### src/rtl/wb_arbiter_pkg.sv
// Shared definitions for the writeback arbiter: source encodings, default depth
// and the packed width of one buffered completion.
package wb_arbiter_pkg;

    localparam int WB_ARB_FIFO_DEPTH = 2;

    typedef enum logic {
        WB_SRC_ALU = 1'b0,
        WB_SRC_LSU = 1'b1
    } wb_src_e;

    // Entry layout, MSB first: rd_valid, rd_addr, data, rob_index, exp, ecause.
    function automatic int wb_entry_width(input int xlen, input int prd_w,
                                          input int rob_w, input int ecause_w);
        return 1 + prd_w + xlen + rob_w + 1 + ecause_w;
    endfunction

    localparam int WB_ENTRY_WIDTH = wb_entry_width(64, 6, 4, 4);

endpackage

### src/rtl/wb_fifo.sv
// Small per-source completion FIFO. Pushes into a full FIFO and pops from an
// empty one are ignored; clear empties it and wins over a same-edge push.
module wb_fifo
    import wb_arbiter_pkg::*;
#(
    parameter int WIDTH = WB_ENTRY_WIDTH,
    parameter int DEPTH = WB_ARB_FIFO_DEPTH
) (
    input  logic             clk,
    input  logic             rstn,
    input  logic             push,
    input  logic             pop,
    input  logic             clear,
    input  logic [WIDTH-1:0] din,
    output logic             full,
    output logic             empty,
    output logic [WIDTH-1:0] head
);

    localparam int PTR_W = (DEPTH > 1) ? $clog2(DEPTH) : 1;
    localparam int CNT_W = $clog2(DEPTH + 1);

    logic [WIDTH-1:0] mem [DEPTH];
    logic [PTR_W-1:0] wr_ptr;
    logic [PTR_W-1:0] rd_ptr;
    logic [CNT_W-1:0] count;
    logic             do_push;
    logic             do_pop;

    assign full    = (count == CNT_W'(DEPTH));
    assign empty   = (count == '0);
    assign do_push = push & ~full;
    assign do_pop  = pop & ~empty;
    assign head    = mem[rd_ptr];

    // Power-of-two depth lets the pointers wrap naturally.
    always_ff @(posedge clk or negedge rstn) begin
        if (!rstn) begin
            wr_ptr <= '0;
            rd_ptr <= '0;
            count  <= '0;
        end else if (clear) begin
            wr_ptr <= '0;
            rd_ptr <= '0;
            count  <= '0;
        end else begin
            if (do_push)
                wr_ptr <= wr_ptr + PTR_W'(1);
            if (do_pop)
                rd_ptr <= rd_ptr + PTR_W'(1);
            count <= count + CNT_W'(do_push) - CNT_W'(do_pop);
        end
    end

    always_ff @(posedge clk) begin
        if (do_push && !clear)
            mem[wr_ptr] <= din;
    end

endmodule

### src/rtl/wb_arbiter.sv
// Round-robin writeback arbiter: drains the ALU and LSU completion FIFOs into a
// single registered completion port toward the RCU.
module wb_arbiter
    import wb_arbiter_pkg::*;
#(
    parameter int XLEN                 = 64,
    parameter int PHY_REG_ADDR_WIDTH   = 6,
    parameter int ROB_INDEX_WIDTH      = 4,
    parameter int EXCEPTION_CODE_WIDTH = 4,
    parameter int FIFO_DEPTH           = WB_ARB_FIFO_DEPTH
) (
    input  logic                            clk,
    input  logic                            rstn,
    input  logic                            flush,

    input  logic                            alu_valid_i,
    output logic                            alu_ready_o,
    input  logic [ROB_INDEX_WIDTH-1:0]      alu_rob_index_i,
    input  logic                            alu_rd_valid_i,
    input  logic [PHY_REG_ADDR_WIDTH-1:0]   alu_rd_addr_i,
    input  logic [XLEN-1:0]                 alu_data_i,
    input  logic                            alu_exp_i,
    input  logic [EXCEPTION_CODE_WIDTH-1:0] alu_ecause_i,

    input  logic                            lsu_valid_i,
    output logic                            lsu_ready_o,
    input  logic [ROB_INDEX_WIDTH-1:0]      lsu_rob_index_i,
    input  logic                            lsu_rd_valid_i,
    input  logic [PHY_REG_ADDR_WIDTH-1:0]   lsu_rd_addr_i,
    input  logic [XLEN-1:0]                 lsu_data_i,
    input  logic                            lsu_exp_i,
    input  logic [EXCEPTION_CODE_WIDTH-1:0] lsu_ecause_i,

    output logic                            wb_done_o,
    input  logic                            wb_ready_i,
    output logic                            wb_valid_o,
    output logic [ROB_INDEX_WIDTH-1:0]      wb_rob_index_o,
    output logic [PHY_REG_ADDR_WIDTH-1:0]   wb_rd_addr_o,
    output logic [XLEN-1:0]                 wb_data_o,
    output logic                            wb_exp_o,
    output logic [EXCEPTION_CODE_WIDTH-1:0] wb_ecause_o,
    output logic                            wb_src_o,
    output logic [15:0]                     conflict_cnt_o
);

    localparam int ENTRY_W  = wb_entry_width(XLEN, PHY_REG_ADDR_WIDTH,
                                             ROB_INDEX_WIDTH, EXCEPTION_CODE_WIDTH);
    localparam int EXP_LSB  = EXCEPTION_CODE_WIDTH;
    localparam int ROB_LSB  = EXP_LSB + 1;
    localparam int DATA_LSB = ROB_LSB + ROB_INDEX_WIDTH;
    localparam int RD_LSB   = DATA_LSB + XLEN;
    localparam int RDV_LSB  = RD_LSB + PHY_REG_ADDR_WIDTH;

    function automatic logic [15:0] sat_inc16(input logic [15:0] v);
        return (v == 16'hFFFF) ? v : v + 16'd1;
    endfunction

    logic [ENTRY_W-1:0] alu_entry;
    logic [ENTRY_W-1:0] lsu_entry;
    logic [ENTRY_W-1:0] alu_head;
    logic [ENTRY_W-1:0] lsu_head;
    logic               alu_full;
    logic               alu_empty;
    logic               lsu_full;
    logic               lsu_empty;

    logic               both_p0;
    logic               any_p0;
    logic               load_p0;
    wb_src_e            grant_p0;
    logic [ENTRY_W-1:0] head_p0;
    logic               pop_alu_p0;
    logic               pop_lsu_p0;

    logic               vld_p1;
    wb_src_e            src_p1;
    logic [ENTRY_W-1:0] entry_p1;
    wb_src_e            rr_ptr;
    logic [15:0]        conflict_cnt;

    assign alu_entry = {alu_rd_valid_i, alu_rd_addr_i, alu_data_i,
                        alu_rob_index_i, alu_exp_i, alu_ecause_i};
    assign lsu_entry = {lsu_rd_valid_i, lsu_rd_addr_i, lsu_data_i,
                        lsu_rob_index_i, lsu_exp_i, lsu_ecause_i};

    // Ready comes from the pre-edge count only, so a full FIFO refuses a push
    // even on the edge it is popped.
    assign alu_ready_o = ~alu_full;
    assign lsu_ready_o = ~lsu_full;

    wb_fifo #(
        .WIDTH (ENTRY_W),
        .DEPTH (FIFO_DEPTH)
    ) u_alu_fifo (
        .clk   (clk),
        .rstn  (rstn),
        .push  (alu_valid_i),
        .pop   (pop_alu_p0),
        .clear (flush),
        .din   (alu_entry),
        .full  (alu_full),
        .empty (alu_empty),
        .head  (alu_head)
    );

    wb_fifo #(
        .WIDTH (ENTRY_W),
        .DEPTH (FIFO_DEPTH)
    ) u_lsu_fifo (
        .clk   (clk),
        .rstn  (rstn),
        .push  (lsu_valid_i),
        .pop   (pop_lsu_p0),
        .clear (flush),
        .din   (lsu_entry),
        .full  (lsu_full),
        .empty (lsu_empty),
        .head  (lsu_head)
    );

    // Stage p0: grant selection between the FIFO heads.
    always_comb begin
        both_p0  = ~alu_empty & ~lsu_empty;
        any_p0   = ~alu_empty | ~lsu_empty;
        grant_p0 = WB_SRC_ALU;
        if (both_p0)
            grant_p0 = rr_ptr;
        else if (alu_empty)
            grant_p0 = WB_SRC_LSU;
        load_p0    = any_p0 & (~vld_p1 | wb_ready_i) & ~flush;
        head_p0    = (grant_p0 == WB_SRC_LSU) ? lsu_head : alu_head;
        pop_alu_p0 = load_p0 & (grant_p0 == WB_SRC_ALU);
        pop_lsu_p0 = load_p0 & (grant_p0 == WB_SRC_LSU);
    end

    // Stage p1: registered completion port, round-robin pointer and counter.
    always_ff @(posedge clk or negedge rstn) begin
        if (!rstn) begin
            vld_p1       <= 1'b0;
            src_p1       <= WB_SRC_ALU;
            entry_p1     <= '0;
            rr_ptr       <= WB_SRC_ALU;
            conflict_cnt <= '0;
        end else if (flush) begin
            vld_p1 <= 1'b0;
            rr_ptr <= WB_SRC_ALU;
        end else if (load_p0) begin
            vld_p1   <= 1'b1;
            src_p1   <= grant_p0;
            entry_p1 <= head_p0;
            rr_ptr   <= (grant_p0 == WB_SRC_ALU) ? WB_SRC_LSU : WB_SRC_ALU;
            if (both_p0)
                conflict_cnt <= sat_inc16(conflict_cnt);
        end else if (wb_ready_i) begin
            vld_p1 <= 1'b0;
        end
    end

    assign wb_done_o      = vld_p1;
    assign wb_valid_o     = vld_p1 & entry_p1[RDV_LSB];
    assign wb_rd_addr_o   = entry_p1[RD_LSB +: PHY_REG_ADDR_WIDTH];
    assign wb_data_o      = entry_p1[DATA_LSB +: XLEN];
    assign wb_rob_index_o = entry_p1[ROB_LSB +: ROB_INDEX_WIDTH];
    assign wb_exp_o       = entry_p1[EXP_LSB];
    assign wb_ecause_o    = entry_p1[EXCEPTION_CODE_WIDTH-1:0];
    assign wb_src_o       = src_p1;
    assign conflict_cnt_o = conflict_cnt;

endmodule
### config.mk
export PLATFORM = ihp-sg13g2
export DESIGN_NAME = wb_arbiter
export DESIGN_NICKNAME = d
export VERILOG_FILES = /design/src/rtl/wb_arbiter_pkg.sv /design/src/rtl/wb_fifo.sv /design/src/rtl/wb_arbiter.sv
export SDC_FILE = /design/constraint.sdc
export NUM_CORES = 1
export LEC_CHECK = 0
export BUFFER_PORTS_ARGS = -buffer_cell sg13g2_buf_4
export CORE_ASPECT_RATIO = 0.5
export CORE_MARGIN = 20
export CORE_UTILIZATION = 53
export CTS_BUF_LIST = sg13g2_buf_8
export DETAILED_ROUTE_END_ITERATION = 6
export PLACE_DENSITY_LB_ADDON = 0.25
export SLEW_MARGIN = 20
export SYNTH_ARGS = -nofsm -noshare
export SYNTH_HDL_FRONTEND = slang
export SYNTH_SLANG_ARGS = --single-unit
### constraint.sdc
create_clock -name clk -period 1.2 [get_ports clk]
set_input_delay 0.24 -clock clk [delete_from_list [all_inputs] [get_ports clk]]
set_output_delay 0.24 -clock clk [all_outputs]
set_load 0.01 [all_outputs]
### ihp-sg13g2_excerpts/config.mk
# Excerpt of ihp-sg13g2/config.mk
# The design's config.mk overrides what is set with ?=.
export DONT_USE_CELLS += \
sg13g2_lgcp_1 \
sg13g2_sighold \
sg13g2_slgcp_1 \
sg13g2_dfrbp_2
export MIN_ROUTING_LAYER    ?= Metal2
export MAX_ROUTING_LAYER    ?= Metal5
### ihp-sg13g2_excerpts/tech.lef
# Excerpt of ihp-sg13g2/lef/sg13g2_tech.lef
LAYER Metal2
  TYPE ROUTING ;
  DIRECTION VERTICAL ;
  PITCH 0.48 ;
  WIDTH 0.20 ;
END Metal2
LAYER Metal3
  TYPE ROUTING ;
  DIRECTION HORIZONTAL ;
  PITCH 0.42 ;
  WIDTH 0.20 ;
END Metal3
LAYER Metal4
  TYPE ROUTING ;
  DIRECTION VERTICAL ;
  PITCH 0.48 ;
  WIDTH 0.20 ;
END Metal4
LAYER Metal5
  TYPE ROUTING ;
  DIRECTION HORIZONTAL ;
  PITCH 0.42 ;
  WIDTH 0.20 ;
END Metal5
# Excerpt of ihp-sg13g2/lef/sg13g2_stdcell.lef
SITE CoreSite
  CLASS CORE ;
  SIZE 0.48 BY 3.78 ;
END CoreSite
### ihp-sg13g2_excerpts/setRC.tcl
# Excerpt of ihp-sg13g2/setRC.tcl
# Resistance in kohm and capacitance in pF, per um of wire. Final timing uses extracted values instead.
set_layer_rc -layer Metal2 -resistance 2.53519E-03 -capacitance 1.69121E-04
set_layer_rc -layer Metal3 -resistance 1.54329E-03 -capacitance 1.82832E-04
set_layer_rc -layer Metal4 -resistance 6.31424E-04 -capacitance 1.66454E-04
set_layer_rc -layer Metal5 -resistance 6.84051E-04 -capacitance 8.57431E-05
set_wire_rc -signal -resistance 2.07259E-03 -capacitance 1.73072E-04
set_wire_rc -clock -resistance 2.48603E-03 -capacitance 1.44812E-04
### ihp-sg13g2_excerpts/cells.lib
/* Excerpt of the cell library that the flow read, with its values unchanged. Cells: for some kinds
   of gate, the type with the most instances after synthesis (run 1). Some cells of the worst setup
   path after synthesis (run 1) are included. Some of that path's arcs have their delay table, in
   full. Further tables are examples, with their first few index points only. Other cells,
   attributes and tables are omitted. */
/* ihp-sg13g2/lib/sg13g2_stdcell_typ_1p20V_25C.lib */
library (sg13g2_stdcell_typ_1p20V_25C) {
  delay_model : table_lookup;
  capacitive_load_unit (1,pf);
  leakage_power_unit : "1pW";
  time_unit : "1ns";
  voltage_unit : "1V";
  input_threshold_pct_fall : 50;
  input_threshold_pct_rise : 50;
  nom_temperature : 25;
  nom_voltage : 1.2;
  output_threshold_pct_fall : 50;
  output_threshold_pct_rise : 50;
  slew_lower_threshold_pct_fall : 20;
  slew_lower_threshold_pct_rise : 20;
  slew_upper_threshold_pct_fall : 80;
  slew_upper_threshold_pct_rise : 80;
  operating_conditions (sg13g2_stdcell_typ_1p20V_25C) {
    process : 1;
    temperature : 25;
    voltage : 1.2;
  }
  lu_table_template (TIMING_DELAY_7x7ds1) {
    variable_1 : input_net_transition;
    variable_2 : total_output_net_capacitance;
  }
  power_lut_template (passive_POWER_7x1ds1) {
    variable_1 : input_transition_time;
  }
  cell (sg13g2_buf_1) {
    area : 7.2576;
    cell_leakage_power : 110.317;
    pin (X) {
      direction : "output";
      function : "A";
    }
    pin (A) {
      direction : "input";
      capacitance : 0.00226339;
    }
  }
  cell (sg13g2_buf_8) {
    area : 23.5872;
    pin (X) {
      direction : "output";
      function : "A";
      timing () {
        related_pin : "A";
        timing_sense : positive_unate;
        timing_type : combinational;
        cell_fall (TIMING_DELAY_7x7ds1) {
          index_1 ("0.0186, 0.0966, 0.174, 0.3294, 0.6408, 1.263, 2.5074");
          index_2 ("0.001, 0.1872, 0.312, 0.5184, 0.864, 1.44, 2.4");
          values ( \
            "0.0630408, 0.128584, 0.164302, 0.222447, 0.319423, 0.480942, 0.749679", \
            "0.100198, 0.166951, 0.202729, 0.260967, 0.357986, 0.519298, 0.787991", \
            "0.124937, 0.193854, 0.229647, 0.287936, 0.384826, 0.546217, 0.814808", \
            "0.160674, 0.234479, 0.270332, 0.328381, 0.425315, 0.58644, 0.855168", \
            "0.209615, 0.292884, 0.329405, 0.386781, 0.483137, 0.643491, 0.912004", \
            "0.270826, 0.368124, 0.405768, 0.465241, 0.5607, 0.720198, 0.98756", \
            "0.347584, 0.465706, 0.509064, 0.569767, 0.666411, 0.82741, 1.09411" \
          );
        }
      }
    }
    pin (A) {
      direction : "input";
      capacitance : 0.00856578;
    }
  }
  cell (sg13g2_dfrbpq_1) {
    area : 48.9888;
    cell_leakage_power : 510.516;
    pin (Q) {
      direction : "output";
      function : "IQ";
    }
    pin (CLK) {
      direction : "input";
      capacitance : 0.00276968;
      internal_power () {
        rise_power (passive_POWER_7x1ds1) {
          index_1 ("0.0186, 0.0966");
          values ( \
            "0.0110468, 0.0106605" \
          );
        }
      }
    }
    pin (D) {
      direction : "input";
      capacitance : 0.00141962;
    }
    pin (RESET_B) {
      direction : "input";
      capacitance : 0.00508666;
    }
    ff (IQ,IQN) {
      clear : "RESET_B'";
      clocked_on : "CLK";
      next_state : "D";
    }
  }
  cell (sg13g2_mux2_1) {
    area : 18.144;
    cell_leakage_power : 246.339;
    pin (X) {
      direction : "output";
      function : "(!S*A0)+(S*A1)";
    }
    pin (A0) {
      direction : "input";
      capacitance : 0.00278055;
    }
    pin (A1) {
      direction : "input";
      capacitance : 0.00288461;
    }
    pin (S) {
      direction : "input";
      capacitance : 0.00505031;
    }
  }
  cell (sg13g2_or2_1) {
    area : 9.072;
    pin (X) {
      direction : "output";
      function : "(A+B)";
      timing () {
        related_pin : "A";
        timing_sense : positive_unate;
        timing_type : combinational;
        cell_fall (TIMING_DELAY_7x7ds1) {
          index_1 ("0.0186, 0.0966, 0.174, 0.3294, 0.6408, 1.263, 2.5074");
          index_2 ("0.001, 0.0234, 0.039, 0.0648, 0.108, 0.18, 0.3");
          values ( \
            "0.0927283, 0.157376, 0.193404, 0.251186, 0.347438, 0.507274, 0.773598", \
            "0.122088, 0.187558, 0.223618, 0.281505, 0.377676, 0.537585, 0.803749", \
            "0.142595, 0.209748, 0.246085, 0.304107, 0.400403, 0.56034, 0.826462", \
            "0.172335, 0.242905, 0.279786, 0.338107, 0.434607, 0.594686, 0.861024", \
            "0.213307, 0.291009, 0.328787, 0.387454, 0.484162, 0.64445, 0.910705", \
            "0.26711, 0.357022, 0.396859, 0.456482, 0.553222, 0.713341, 0.979829", \
            "0.336375, 0.446058, 0.490839, 0.553883, 0.653295, 0.813734, 1.08136" \
          );
        }
      }
    }
    pin (A) {
      direction : "input";
      capacitance : 0.00246875;
    }
    pin (B) {
      direction : "input";
      capacitance : 0.00229712;
    }
  }
}
* Word level (Yosys, flattened, before mapping)
Memory sizes are Yosys's and may differ from the RTL's.
Index checks and enable logic that the tools add are counted.
** Cells by class
- Divide/modulo/power cells :: 0
- Bitwise operators :: 20
- Add/subtract/negate cells :: 9
- Shift operators :: 0
- Order comparisons :: 0
- Multipliers :: 0
- Reduce and logical (&&, ||, !) cells :: 13
- Multiplexer cells :: 23
- Equality and inequality tests :: 3
** Operator list (number)
- two-way mux 80 bit :: 1
- two-way mux 1 bit :: 20
- adder 16 x 1 -> 16 bit, second input constant :: 1
- == test 16 bit, second input constant :: 1
- AND 1 bit :: 10
- nonzero test 2 bit :: 5
- NOT 1 bit :: 8
- adder 1 bit, second input constant :: 4
- adder 2 x 1 -> 2 bit :: 2
- == test 2 bit, second input constant :: 2
- logical NOT 2 bit :: 2
- two-way mux 2 bit :: 2
- AND reduction 4 bit :: 1
- subtractor 2 x 1 -> 2 bit :: 2
- nonzero test 3 bit :: 1
- logical AND 1 bit :: 2
- OR 1 bit :: 2
- AND reduction 2 bit :: 1
- logical NOT 1 bit :: 1
** Word-level totals
- Input port bits :: 166
- Output and inout bits :: 100
- Bits in registers :: 107
- Logic and storage cells :: 81
- Memories :: 2
- RAM bits :: 320
- ROM bits :: 0
- Latch bits :: 0
** Memories
- u_alu_fifo.mem :: depth 2, width 80, read ports 1, clocked after memory_dff 0, write ports 1, line wb_fifo.sv:23 : logic [WIDTH-1:0] mem [DEPTH];
- u_lsu_fifo.mem :: depth 2, width 80, read ports 1, clocked after memory_dff 0, write ports 1, line wb_fifo.sv:23

* Depth between registers and ports, before layout
Gate-level depths: netlist (run 1).
- Depth in word-level cells :: 9
- Gate-level depth with buffers :: 10
- Mapped depth without buffers :: 6

* By module
A second synthesis (run 1) with hierarchy kept.
** Unflattened totals
- Cells, all modules :: 1370
- Area total of the unflattened synthesis :: 36507.4 sq um
** By module, submodules not included
- wb_fifo :: instances 2, seq. area each 8034.2 sq um, area an instance 13544.5 sq um, cells each 459
- wb_arbiter :: instances 1, seq. area each 4849.9 sq um, area an instance 9418.4 sq um, cells each 452

* Worst setup path after synthesis (run 1)
OpenSTA, ideal clock, no wires.
- Path kind :: register to register
- Start :: register u_alu_fifo.count[0]
- End :: register entry_p1[54]
- Setup time :: 128 ps
- Setup slack :: 23 ps
- Stages on the path, launching flop included :: 11
- Data arrival time :: 1049 ps
- Required time :: 1072 ps
- Path buffers :: 5
- Clock period less this slack :: 1177 ps
- Path through :: dfrbpq_1 > buf_8 > or2_1 > a221oi_1 > buf_2 > nor2b_2 > buf_8 > buf_16 > buf_16 > a22oi_1 > o21ai_1
** Between the ends
- Word-level cells in the longest chain between the ends :: 6
- Elaborated cells on any way between the ends :: 10
- Those cells by class :: mux (3); bitwise (5); reduce/logical (2)
** RTL lines
- start: declaration :: line wb_fifo.sv:26 : logic [CNT_W-1:0] count;
- start signal: assignment :: line wb_fifo.sv:51 : count <= count + CNT_W'(do_push) - CNT_W'(do_pop);
- logical NOT 2 bit (*) :: line wb_fifo.sv:31 : assign empty = (count == '0);
- NOT 1 bit :: line wb_arbiter.sv:123, wb_arbiter.sv:124
- OR 1 bit :: line wb_arbiter.sv:124 : any_p0 = ~alu_empty | ~lsu_empty;
- AND 1 bit (2 in a row) :: line wb_arbiter.sv:130 : load_p0 = any_p0 & (~vld_p1 | wb_ready_i) & ~flush;
- AND reduction 2 bit (no source line)
- end signal: assignment :: line wb_arbiter.sv:150 : entry_p1 <= head_p0;
- end: declaration :: line wb_arbiter.sv:77 : logic [ENTRY_W-1:0] entry_p1;
Every way passes the cells marked *; elsewhere a longest branch is shown, timed or not.
A chain may end at the register's enable or synchronous reset.

* Worst setup path after layout (run 1)
- Start :: register u_alu_fifo.count[0]
- End :: register entry_p1[44]
Same word-level chain as after synthesis.

* The excerpt's cells in the synthesized netlist (run 1)
** Cells by type
- dfrbpq_1 :: number 427, total area 20918.2 sq um
- mux2_1 :: number 401, total area 7275.7 sq um
- buf_1 :: number 109, total area 791.1 sq um
- buf_8 :: number 13, total area 306.6 sq um
- or2_1 :: number 3, total area 27.2 sq um
- other types (31) :: number 495, total area 4872.2 sq um
- total :: number 1448, total area 34191.1 sq um

* Worst setup path after synthesis (run 1), arc by arc
OpenSTA, ideal clock, no wires.
** Launch
- Path kind :: register to register
- Launch clock arrival :: 0.0000 ns
** Arc by arc
- dfrbpq_1 :: pins CLK -> Q, edge in and out rise -> fall, slew at the input 0.0000 ns, load 0.0084 pF, arc delay 0.1635 ns, arrival at the output 0.1635 ns
- buf_8 :: pins A -> X, edge in and out fall -> fall, slew at the input 0.0358 ns, load 0.0184 pF, arc delay 0.0774 ns, arrival at the output 0.2409 ns
- or2_1 :: pins A -> X, edge in and out fall -> fall, slew at the input 0.0231 ns, load 0.0084 pF, arc delay 0.1160 ns, arrival at the output 0.3568 ns
- a221oi_1 :: pins B2 -> Y, edge in and out fall -> rise, slew at the input 0.0444 ns, load 0.0027 pF, arc delay 0.1318 ns, arrival at the output 0.4886 ns
- buf_2 :: pins A -> X, edge in and out rise -> rise, slew at the input 0.1042 ns, load 0.0171 pF, arc delay 0.1210 ns, arrival at the output 0.6096 ns
- nor2b_2 :: pins B_N -> Y, edge in and out rise -> rise, slew at the input 0.0491 ns, load 0.0087 pF, arc delay 0.1162 ns, arrival at the output 0.7258 ns
- buf_8 :: pins A -> X, edge in and out rise -> rise, slew at the input 0.0584 ns, load 0.0435 pF, arc delay 0.0919 ns, arrival at the output 0.8177 ns
- buf_16 :: pins A -> X, edge in and out rise -> rise, slew at the input 0.0365 ns, load 0.0620 pF, arc delay 0.0767 ns, arrival at the output 0.8945 ns
- buf_16 :: pins A -> X, edge in and out rise -> rise, slew at the input 0.0300 ns, load 0.0318 pF, arc delay 0.0676 ns, arrival at the output 0.9621 ns
- a22oi_1 :: pins B1 -> Y, edge in and out rise -> fall, slew at the input 0.0224 ns, load 0.0031 pF, arc delay 0.0494 ns, arrival at the output 1.0115 ns
- o21ai_1 :: pins B1 -> Y, edge in and out fall -> rise, slew at the input 0.0505 ns, load 0.0014 pF, arc delay 0.0375 ns, arrival at the output 1.0490 ns
** End of the path
- Data arrival time :: 1.0490 ns
- Required time :: 1.0717 ns
- Setup slack :: 0.0227 ns

==> flow_summary.json, run 1 <==
{
  "outcome": "finished, final reports clean",
  "drv_cap": 0,
  "post-route-cell-area_um2": 43500,
  "io_pins": 266,
  "wire_per_inst_um": 29.7,
  "tns_ps": 0,
  "cts.sinks": 427,
  "cpPeakStageDelay_ps": 200,
  "internal_power_w": 0.0339,
  "area_delta_synth_final_pct": 27.3,
  "slew_viol_final": 0,
  "dr.pass1.iters": 5,
  "clock_latency_ps": 310,
  "gp_congestion": 0.495,
  "max-slew-margin-rel_pct": 89.8,
  "grt_max_degree": 9,
  "hold_viol": 0,
  "start_kind": "flip-flop",
  "switching_share_pct": 19.0,
  "period_needed_ps": 1200,
  "hold_ws_ps": 80.9,
  "rsz0062_at_grt": "yes",
  "cp_slowest_cell": "nor2b_2",
  "metal4_usage_pct": 0,
  "layout_commonest_cell": "dfrbpq_1",
  "antenna_left": 0,
  "wl_metal2_um": 38100,
  "synthesis.area_um2": 34200,
  "cp_cell_sequence": "or2_1 > a221oi_1 > nor2b_2 > buf_8 > buf_8 > buf_1 > a22oi_1 > o21ai_1",
  "htree_levels": 3,
  "row_count": 46,
  "p_leak_nw": 1540,
  "vias": 11900,
  "fin_worst_skew_ps": 8.19,
  "finalCritPeriodShare_pct": 99.9,
  "drc": 0,
  "die_w_um": 399,
  "busiest_layer": "Metal2",
  "crit_required_ps": 1380,
  "metal2_usage_pct": 24.6,
  "fmax_mhz": 834,
  "taps": 0,
  "worst_pin_slew_ps": 257,
  "die_h_um": 220,
  "power.total_w": 0.0418,
  "crit_arrival_ps": 1380,
  "combPwrFrac_pct": 18.2,
  "peakVddDrop_uv": 29400,
  "metal3_usage_pct": 14.0,
  "layout_common_cells": "dfrbpq_1 (421), mux2_1 (401), tiehi (320)",
  "grt_use_total_pct": 9.37,
  "path_common_cell": "buf_8",
  "initial_core_util_pct": 54.8,
  "clockRootBuffer": "buf_8",
  "routed_wl_um": 64200,
  "setup_viol": 0,
  "antennaDiodeCount": 0,
  "clk_pin_slew_ps": 30,
  "ys_types": 36,
  "post-route-util_pct": 69.7,
  "fin_nets": 2330,
  "clockBufferDepth": 3,
  "cts_buffers": 63,
  "route.metal4.wl_um": 630,
  "die_area_um2": 87700,
  "metal3_length_um": 25500,
  "hold_class": "in -> reg",
  "synth-seq-cells": 427,
  "grt_pass1_vias": 13000,
  "first_iter_violations": 365,
  "ys_seq_area_share_pct": 61.2,
  "syn_avg_cell_area_um2": 23.6,
  "place_hpwl_um": 51200,
  "postCtsHoldBufs": 0,
  "critPathCaptureType": "flip-flop",
  "p_clk_share_pct": 17.7,
  "drive_gt1_share_pct": 22.3,
  "cp_max_fo": 7,
  "power.density_nw_per_um2": 961,
  "synth_cells": 1448,
  "overflow": 0,
  "io_buffers": 265,
  "worst-setup-path-type": "reg -> reg",
  "grt_pass1_wl_um": 96200,
  "switchingPower_w": 0.00795,
  "ys.warnings.count": 1,
  "drv_fanout": 0,
  "place_area_um2": 41300,
  "antenna_found_initial": 0,
  "cts_tree": "built",
  "via_per_inst": 5.49,
  "p_seq_share_pct": 64.1,
  "core_area_um2": 62400
}
layout make-up:
type / instances / area, um^2
multi-input cells: 831 / 11500
inverters: 9 / 50.8
clock buffers: 65 / 1530
flip-flops and latches: 427 / 20900
clock inverters: 1 / 10.9
repair buffers: 512 / 7210
tie cells: 320 / 2320
fillers: 2697 / 18900
state kept, by name, indices dropped and copies added, names as in the netlist, 2 cells and up:
signal and flops:
u_alu_fifo.mem 160, u_lsu_fifo.mem 160, entry_p1 80, conflict_cnt_o 16
u_alu_fifo.count 2, u_lsu_fifo.count 2
power by group through the flow:
stage / logic [W] / registers [W] / clock network (W)
finish: 0.00762 / 0.0268 / 0.00742
global route: 0.00830 / 0.0272 / 0.00802
CTS: 0.00757 / 0.0268 / 0.00755
detailed placement: 0.00751 / 0.0270 / 0
global placement: 0.00734 / 0.0269 / 0
floorplan: 0.00489 / 0.0262 / 0
worst paths after layout:
| path | start | end | slack, ps | cells after the start |
|---|---|---|---|---|
| min in group asynchronous | rstn | entry_p1[29] | 180 | 1 |
| setup / recovery | u_alu_fifo.count[0] | entry_p1[44] | 1 | 8 |
| setup reg to reg | u_alu_fifo.count[0] | entry_p1[44] | 1 | 8 |
| hold / removal | flush | wb_done_o | 80 | 2 |
| max in group asynchronous | rstn | u_alu_fifo.rd_ptr | 590 | 3 |
| hold reg to reg | conflict_cnt_o[12] | conflict_cnt_o[12] | 300 | 1 |
cell usage after synthesis, drive strengths merged:
library cell / instances / area, um^2
and4: 2 / 29.0
and2: 8 / 72.6
a22oi: 81 / 879
o21ai: 82 / 744
and3: 4 / 50.8
buf: 180 / 1790
nor2b: 84 / 766
or3: 1 / 12.7
tiehi: 1 / 7.26
dfrbpq: 427 / 20900
or2: 3 / 27.2
a21o: 3 / 38.1
nand3: 6 / 54.4
nand3b: 4 / 50.8
nor3: 4 / 43.5
a21oi: 98 / 889
inv: 9 / 49.0
xnor2: 7 / 102
nor2: 17 / 134
mux2: 401 / 7280
nor4: 1 / 10.9
nand4: 3 / 32.7
nand2: 13 / 98.0
xor2: 2 / 29.0
or4: 1 / 14.5
a221oi: 2 / 29.0
nand2b: 4 / 41.7
cells by family (layout without fill, tap and decap cells):
group	after synthesis	after routing	share of synthesized area, %
buffers and inverters	189	587	5.39
flip-flops	427	427	61.2
multiplexers	401	401	21.3
AO/OA/AOI/OAI	266	266	7.54
AND/OR/NAND/NOR	155	155	4.21
other	1	320	0.0212
XOR/XNOR	9	9	0.382
critical path: cells and delay by family (launching register included):
family | cells | cell delay, ps
buffers and inverters | 3 | 270
flip-flops | 1 | 190
AND/OR/NAND/NOR | 2 | 320
AO/OA/AOI/OAI | 3 | 270
routing by layer:
layer	vias up	share of wire (%)
Metal5	-	0
Metal4	0	0.98
Metal3	117	40
Metal2	5231	59
Metal1	6546	-
stage by stage:
step | instances | worst slack, ps
6_report | 2165 | 0.989
4_1_cts | 2143 | 0.634
2_1_floorplan | 1767 | 22.7
5_1_grt | 2165 | -38.1
3_5_place_dp | 2074 | -109
3_3_place_gp | 2074 | -61.1
timing repair:
action / in CTS / in global routing
cloned: 0 / 0
endpoints found under the hold margin: 0 / 0
gates resized for setup: 10 / 52
pin swaps: 2 / 21
endpoints found under the setup margin: 182 / 261
setup buffers: 3 / 22
No activity file was read; power rests on OpenSTA's default activity.
==> inputs of run 2 (changes only) <==
==> constraint.sdc (replaced) <==
create_clock -name clk -period 1.2 [get_ports clk]
set_input_delay 0.06 -clock clk [delete_from_list [all_inputs] [get_ports clk]]
set_output_delay 0.06 -clock clk [all_outputs]
set_load 0.01 [all_outputs]
==> flow_summary.json, run 2 (synthesis results as in run 1) <==
{
  "wire_per_inst_um": 29.5,
  "place_area_um2": 41200,
  "route.metal4.wl_um": 1370,
  "peakVddDrop_uv": 12600,
  "io_pins": 266,
  "overflow": 0,
  "cpPeakStageDelay_ps": 190,
  "hold_ws_ps": 78.2,
  "antennaDiodeCount": 0,
  "grt_pass1_wl_um": 103000,
  "taps": 0,
  "antenna_left": 0,
  "outcome": "finished, final reports clean",
  "path_common_cell": "buf_16",
  "period_needed_ps": 1180,
  "post-route-cell-area_um2": 46200,
  "placed_cells": 2064,
  "crit_arrival_ps": 1370,
  "layout_common_cells": "dfrbpq_1 (424), mux2_1 (401), tiehi (320)",
  "initial_core_util_pct": 54.8,
  "dr.pass1.iters": 4,
  "wl_metal2_um": 40300,
  "cp_cell_sequence": "or2_1 > a221oi_1 > nor2b_2 > buf_8 > buf_16 > buf_16 > a22oi_1 > o21ai_1",
  "fin_worst_skew_ps": 11.4,
  "drv_cap": 0,
  "fmax_mhz": 848,
  "power.density_nw_per_um2": 919,
  "grt_max_degree": 9,
  "slew_viol_final": 0,
  "place_hpwl_um": 51100,
  "area_delta_synth_final_pct": 35.0,
  "drc": 0,
  "drive_gt1_share_pct": 20.9,
  "worst_pin_slew_ps": 249,
  "fillCellCount": 2427,
  "fin_nets": 2478,
  "final_cell_count_no_fill": 2313,
  "row_count": 46,
  "htree_levels": 3,
  "routed_wl_um": 68200,
  "post-route-util_pct": 73.9,
  "cp_max_fo": 8,
  "layout_commonest_cell": "dfrbpq_1",
  "cts_tree": "built",
  "crit_required_ps": 1390,
  "hold_viol": 0,
  "die_w_um": 399,
  "setup_viol": 0,
  "multi_input_area_um2": 11500,
  "p_leak_nw": 1460,
  "io_buffers": 265,
  "clockBufferDepth": 3,
  "grt_use_total_pct": 9.96,
  "start_kind": "flip-flop",
  "cts_buffers": 63,
  "worst-setup-path-type": "reg -> reg",
  "finalCritPeriodShare_pct": 98.2,
  "reg.largest.list": "u_alu_fifo.mem x160, u_lsu_fifo.mem x160, entry_p1 x80",
  "rsz0062_at_grt": "yes",
  "first_iter_violations": 504,
  "hold_class": "in -> async",
  "tns_ps": 0,
  "critPathCaptureType": "flip-flop",
  "max-slew-margin-rel_pct": 90.1,
  "clock_latency_ps": 320,
  "drv_fanout": 0,
  "critPathBufInv": 3,
  "clockRootBuffer": "buf_8",
  "gp_congestion": 0.502,
  "metal3_length_um": 26500,
  "antenna_found_initial": 0,
  "grt_pass1_vias": 13800,
  "cts.sinks": 427,
  "die_area_um2": 87700,
  "die_h_um": 220,
  "critPathTopFamily": "simple AND/OR/NAND/NOR gates",
  "seq_area_um2": 20900,
  "clk_pin_slew_ps": 30,
  "core_area_um2": 62400,
  "vias": 12700,
  "cp_slowest_cell": "dfrbpq_2",
  "via_per_inst": 5.48
}
## run 2: cell types whose count changed in the layout (fill, tap and decap cells not counted), moves of 2 or more
cell | before | now
dfrbpq_2 | 6 | 3
buf_1 | 117 | 101
dfrbpq_1 | 421 | 424
nor2_2 | 3 | 5
dlygate4sd3_1 | 0 | 164
buf_2 | 40 | 35
nor2_1 | 14 | 12
buf_8 | 117 | 121
## run 2: worst reg2reg max path: stages (launching register included)
cell and delay [ps]:
dfrbpq_2 190, or2_1 120, a221oi_1 190, nor2b_2 190, buf_8 110, buf_16 80, buf_16 70, a22oi_1 60
o21ai_1 50
## run 2: layer usage
metal / part of all wire (%) / GRT usage (%)
Metal5: 0.0073 / 0
Metal4: 2.0 / 0.282
Metal3: 39 / 14.6
Metal2: 59 / 26.3
## run 2: path summary, 6_finish.rpt
check	from	endpoint	slack, ps	cells past startpoint
max	u_alu_fifo.count[1]	entry_p1[24]	20	8
min	rstn	entry_p1[24]	80	2
max reg2reg	u_alu_fifo.count[1]	entry_p1[24]	20	8
min reg2reg	wb_src_o	wb_src_o	310	2
max in group asynchronous	rstn	rr_ptr	760	3
min in group clk	flush	u_alu_fifo.count[1]	300	3
## run 2: area by class of cell
cell class / instances / share of cell area (%)
sequential: 427 / 45.3
tie: 320 / 5.03
inverter: 9 / 0.106
clock inverter: 1 / 0.0236
multi-input combinational: 831 / 24.9
timing repair buffer: 660 / 21.3
clock buffer: 65 / 3.32
## run 2: where the power goes
part           total [W]  internal [W]  switching [W]
sequential        0.0269        0.0251        0.00175
clock            0.00746       0.00399        0.00346
combinational    0.00807       0.00510        0.00296
total             0.0424        0.0342        0.00818
## run 2: what timing repair did
action                                 4_1_cts  5_1_grt
gates resized for setup                     15       58
pin swaps                                    7       52
endpoints found under the hold margin      329        0
hold buffers                               164        0
setup buffers                                6       15
setup endpoints to repair                   80      342
## run 2: stage by stage
step | total power, W | setup WS (ps)
2_1_floorplan | 0.0311 | 22.7
3_3_place_gp | 0.0343 | -68.3
3_5_place_dp | 0.0345 | -75.5
4_1_cts | 0.0423 | -0.976
5_1_grt | 0.0440 | -35.6
6_report | 0.0424 | 21.1
==> inputs of run 3 (changes only) <==
--- a/config.mk
+++ b/config.mk
@@ -11,7 +11,7 @@
 export CORE_UTILIZATION = 53
 export CTS_BUF_LIST = sg13g2_buf_8
 export DETAILED_ROUTE_END_ITERATION = 6
-export PLACE_DENSITY_LB_ADDON = 0.25
+export PLACE_DENSITY = 0.77
 export SLEW_MARGIN = 20
 export SYNTH_ARGS = -nofsm -noshare
 export SYNTH_HDL_FRONTEND = slang
==> flow_summary.json, run 3 (synthesis results as in run 1) <==
{
  "grt_pass1_wl_um": 103000,
  "setup_ws_ps": -18.7,
  "die_area_um2": 87700,
  "vias": 12800,
  "switchingPower_w": 0.00829,
  "power.density_nw_per_um2": 914,
  "rr_endpoint": "entry_p1[38]",
  "outcome": "finished, violations left",
  "internal_power_w": 0.0343,
  "p_seq_share_pct": 63.1,
  "routed_wl_um": 70400,
  "final_cell_count_no_fill": 2327,
  "reg.largest.list": "u_alu_fifo.mem x160, u_lsu_fifo.mem x160, entry_p1 x80",
  "rsz0062_at_grt": "yes",
  "peakVddDrop_uv": 12700,
  "fin_worst_skew_ps": 9.27,
  "row_count": 46,
  "period_needed_ps": 1220,
  "fmax_mhz": 821,
  "taps": 0,
  "clk_pin_slew_ps": 40,
  "switching_share_pct": 19.5,
  "setup_viol": 6,
  "via_per_inst": 5.51,
  "area_delta_synth_final_pct": 36.3,
  "worst_pin_slew_ps": 246,
  "placed_cells": 2058,
  "crit_arrival_ps": 1400,
  "max-slew-margin-rel_pct": 90.2,
  "clockBufferDepth": 3,
  "crit_required_ps": 1380,
  "reg2reg_from": "u_alu_fifo.count[0]",
  "cts_buffers": 63,
  "antenna_found_initial": 0,
  "wire_per_inst_um": 30.2,
  "die_w_um": 399,
  "core_area_um2": 62400,
  "antennaDiodeCount": 0,
  "drive_gt1_share_pct": 21.1,
  "gp_congestion": 0.501,
  "p_clk_share_pct": 17.6,
  "drv_cap": 0,
  "drc": 0,
  "hold_class": "in -> async",
  "worst-setup-path-type": "reg -> reg",
  "combPwrFrac_pct": 19.3,
  "dr.pass1.iters": 4,
  "fin_nets": 2492,
  "worst-r2r-setup-slack_ps": -20,
  "cp_max_fo": 7,
  "clock_latency_ps": 320,
  "clockRootBuffer": "buf_8",
  "metal3_length_um": 27300,
  "wl_metal2_um": 41700,
  "slew_viol_final": 0,
  "layout_common_cells": "dfrbpq_1 (423), mux2_1 (401), tiehi (320)",
  "cts_tree": "built",
  "drv_fanout": 0,
  "io_pins": 266,
  "route.metal4.wl_um": 1330,
  "htree_levels": 3,
  "antenna_left": 0,
  "die_h_um": 220,
  "finalCritPeriodShare_pct": 102,
  "post-route-util_pct": 74.7,
  "grt_pass1_vias": 13700,
  "initial_core_util_pct": 54.8,
  "first_iter_violations": 522,
  "io_buffers": 265,
  "hold_viol": 0,
  "start_kind": "flip-flop",
  "p_leak_nw": 1450,
  "place_hpwl_um": 51300,
  "layout_commonest_cell": "dfrbpq_1",
  "rr_worst_depth": 7,
  "grt_use_total_pct": 10.1,
  "grt_max_degree": 9,
  "overflow": 0,
  "violations": "negative setup slack",
  "critPathCaptureType": "flip-flop",
  "cts.sinks": 427
}
run 3: cell count changes in the layout (fill, tap and decap cells not counted), moves of 2 or more:
cell	change
buf_2	-2
buf_4	-8
buf_16	+7
buf_8	+9
buf_1	+8
run 3: worst max path at each step:
stage	slack, ps	endpoint	startpoint	depth (start not counted)
2_1_floorplan	20	entry_p1[54]	u_alu_fifo.count[0]	10
4_1_cts	-9	entry_p1[27]	u_lsu_fifo.count[1]	8
6_report	-20	entry_p1[38]	u_alu_fifo.count[0]	7
3_3_place_gp	-50	entry_p1[27]	u_lsu_fifo.count[0]	8
5_1_grt	-90	entry_p1[39]	u_alu_fifo.count[0]	7
3_5_place_dp	-210	u_alu_fifo.mem[0][39]	u_alu_fifo.count[0]	7
run 3: area by class of cell:
cell class,count,area (um^2)
repair buffers,674,10300
multi-input cells,831,11500
flip-flops and latches,427,20900
clock inverters,1,10.9
clock buffers,65,1530
fillers,2359,15800
inverters,9,50.8
tie cells,320,2320
run 3: repair_timing:
| action | CTS | global route |
|---|---|---|
| pin swaps | 5 | 81 |
| setup buffers | 8 | 35 |
| resized for setup | 22 | 92 |
| setup endpoints to repair | 81 | 294 |
| hold endpoints to repair | 325 | 0 |
| hold buffers | 164 | 0 |
run 3: power groups by stage:
stage	Sequential (W)	Combinational, W	Clock (W)
finish	0.0269	0.00823	0.00748
global route	0.0272	0.00890	0.00803
CTS	0.0269	0.00790	0.00751
detailed placement	0.0270	0.00747	0
global placement	0.0270	0.00729	0
floorplan	0.0262	0.00489	0
run 3: routing by layer:
layer   share of wire [%]  global-route usage [%]  up-vias
Metal1                  -                       -     6871
Metal2                 59                    26.9     5752
Metal3                 39                    14.7      191
Metal4                1.9                   0.170        0
Metal5                  0                       0        -
run 3: critical path: stages, from the launching register on:
cell and delay, ps:
dfrbpq_2 200, or2_1 120, a221oi_1 160, nor2b_2 230
buf_8 150, buf_16 90, a22oi_1 70, o21ai_1 70
run 3: stage by stage:
step                      setup WS, ps  setup TNS (ps)  hold slack [ps]  instance area (um^2)  power [W]
after floorplan                   22.7               0              157                 36500     0.0311
after global placement           -49.4            -372              258                 41100     0.0343
after detailed placement          -214           -4380              258                 41200     0.0345
after CTS                        -9.29           -18.2             71.1                 45500     0.0423
after global routing             -86.9           -3950             69.8                 46600     0.0442
final                            -18.7           -74.9              105                 46600     0.0426
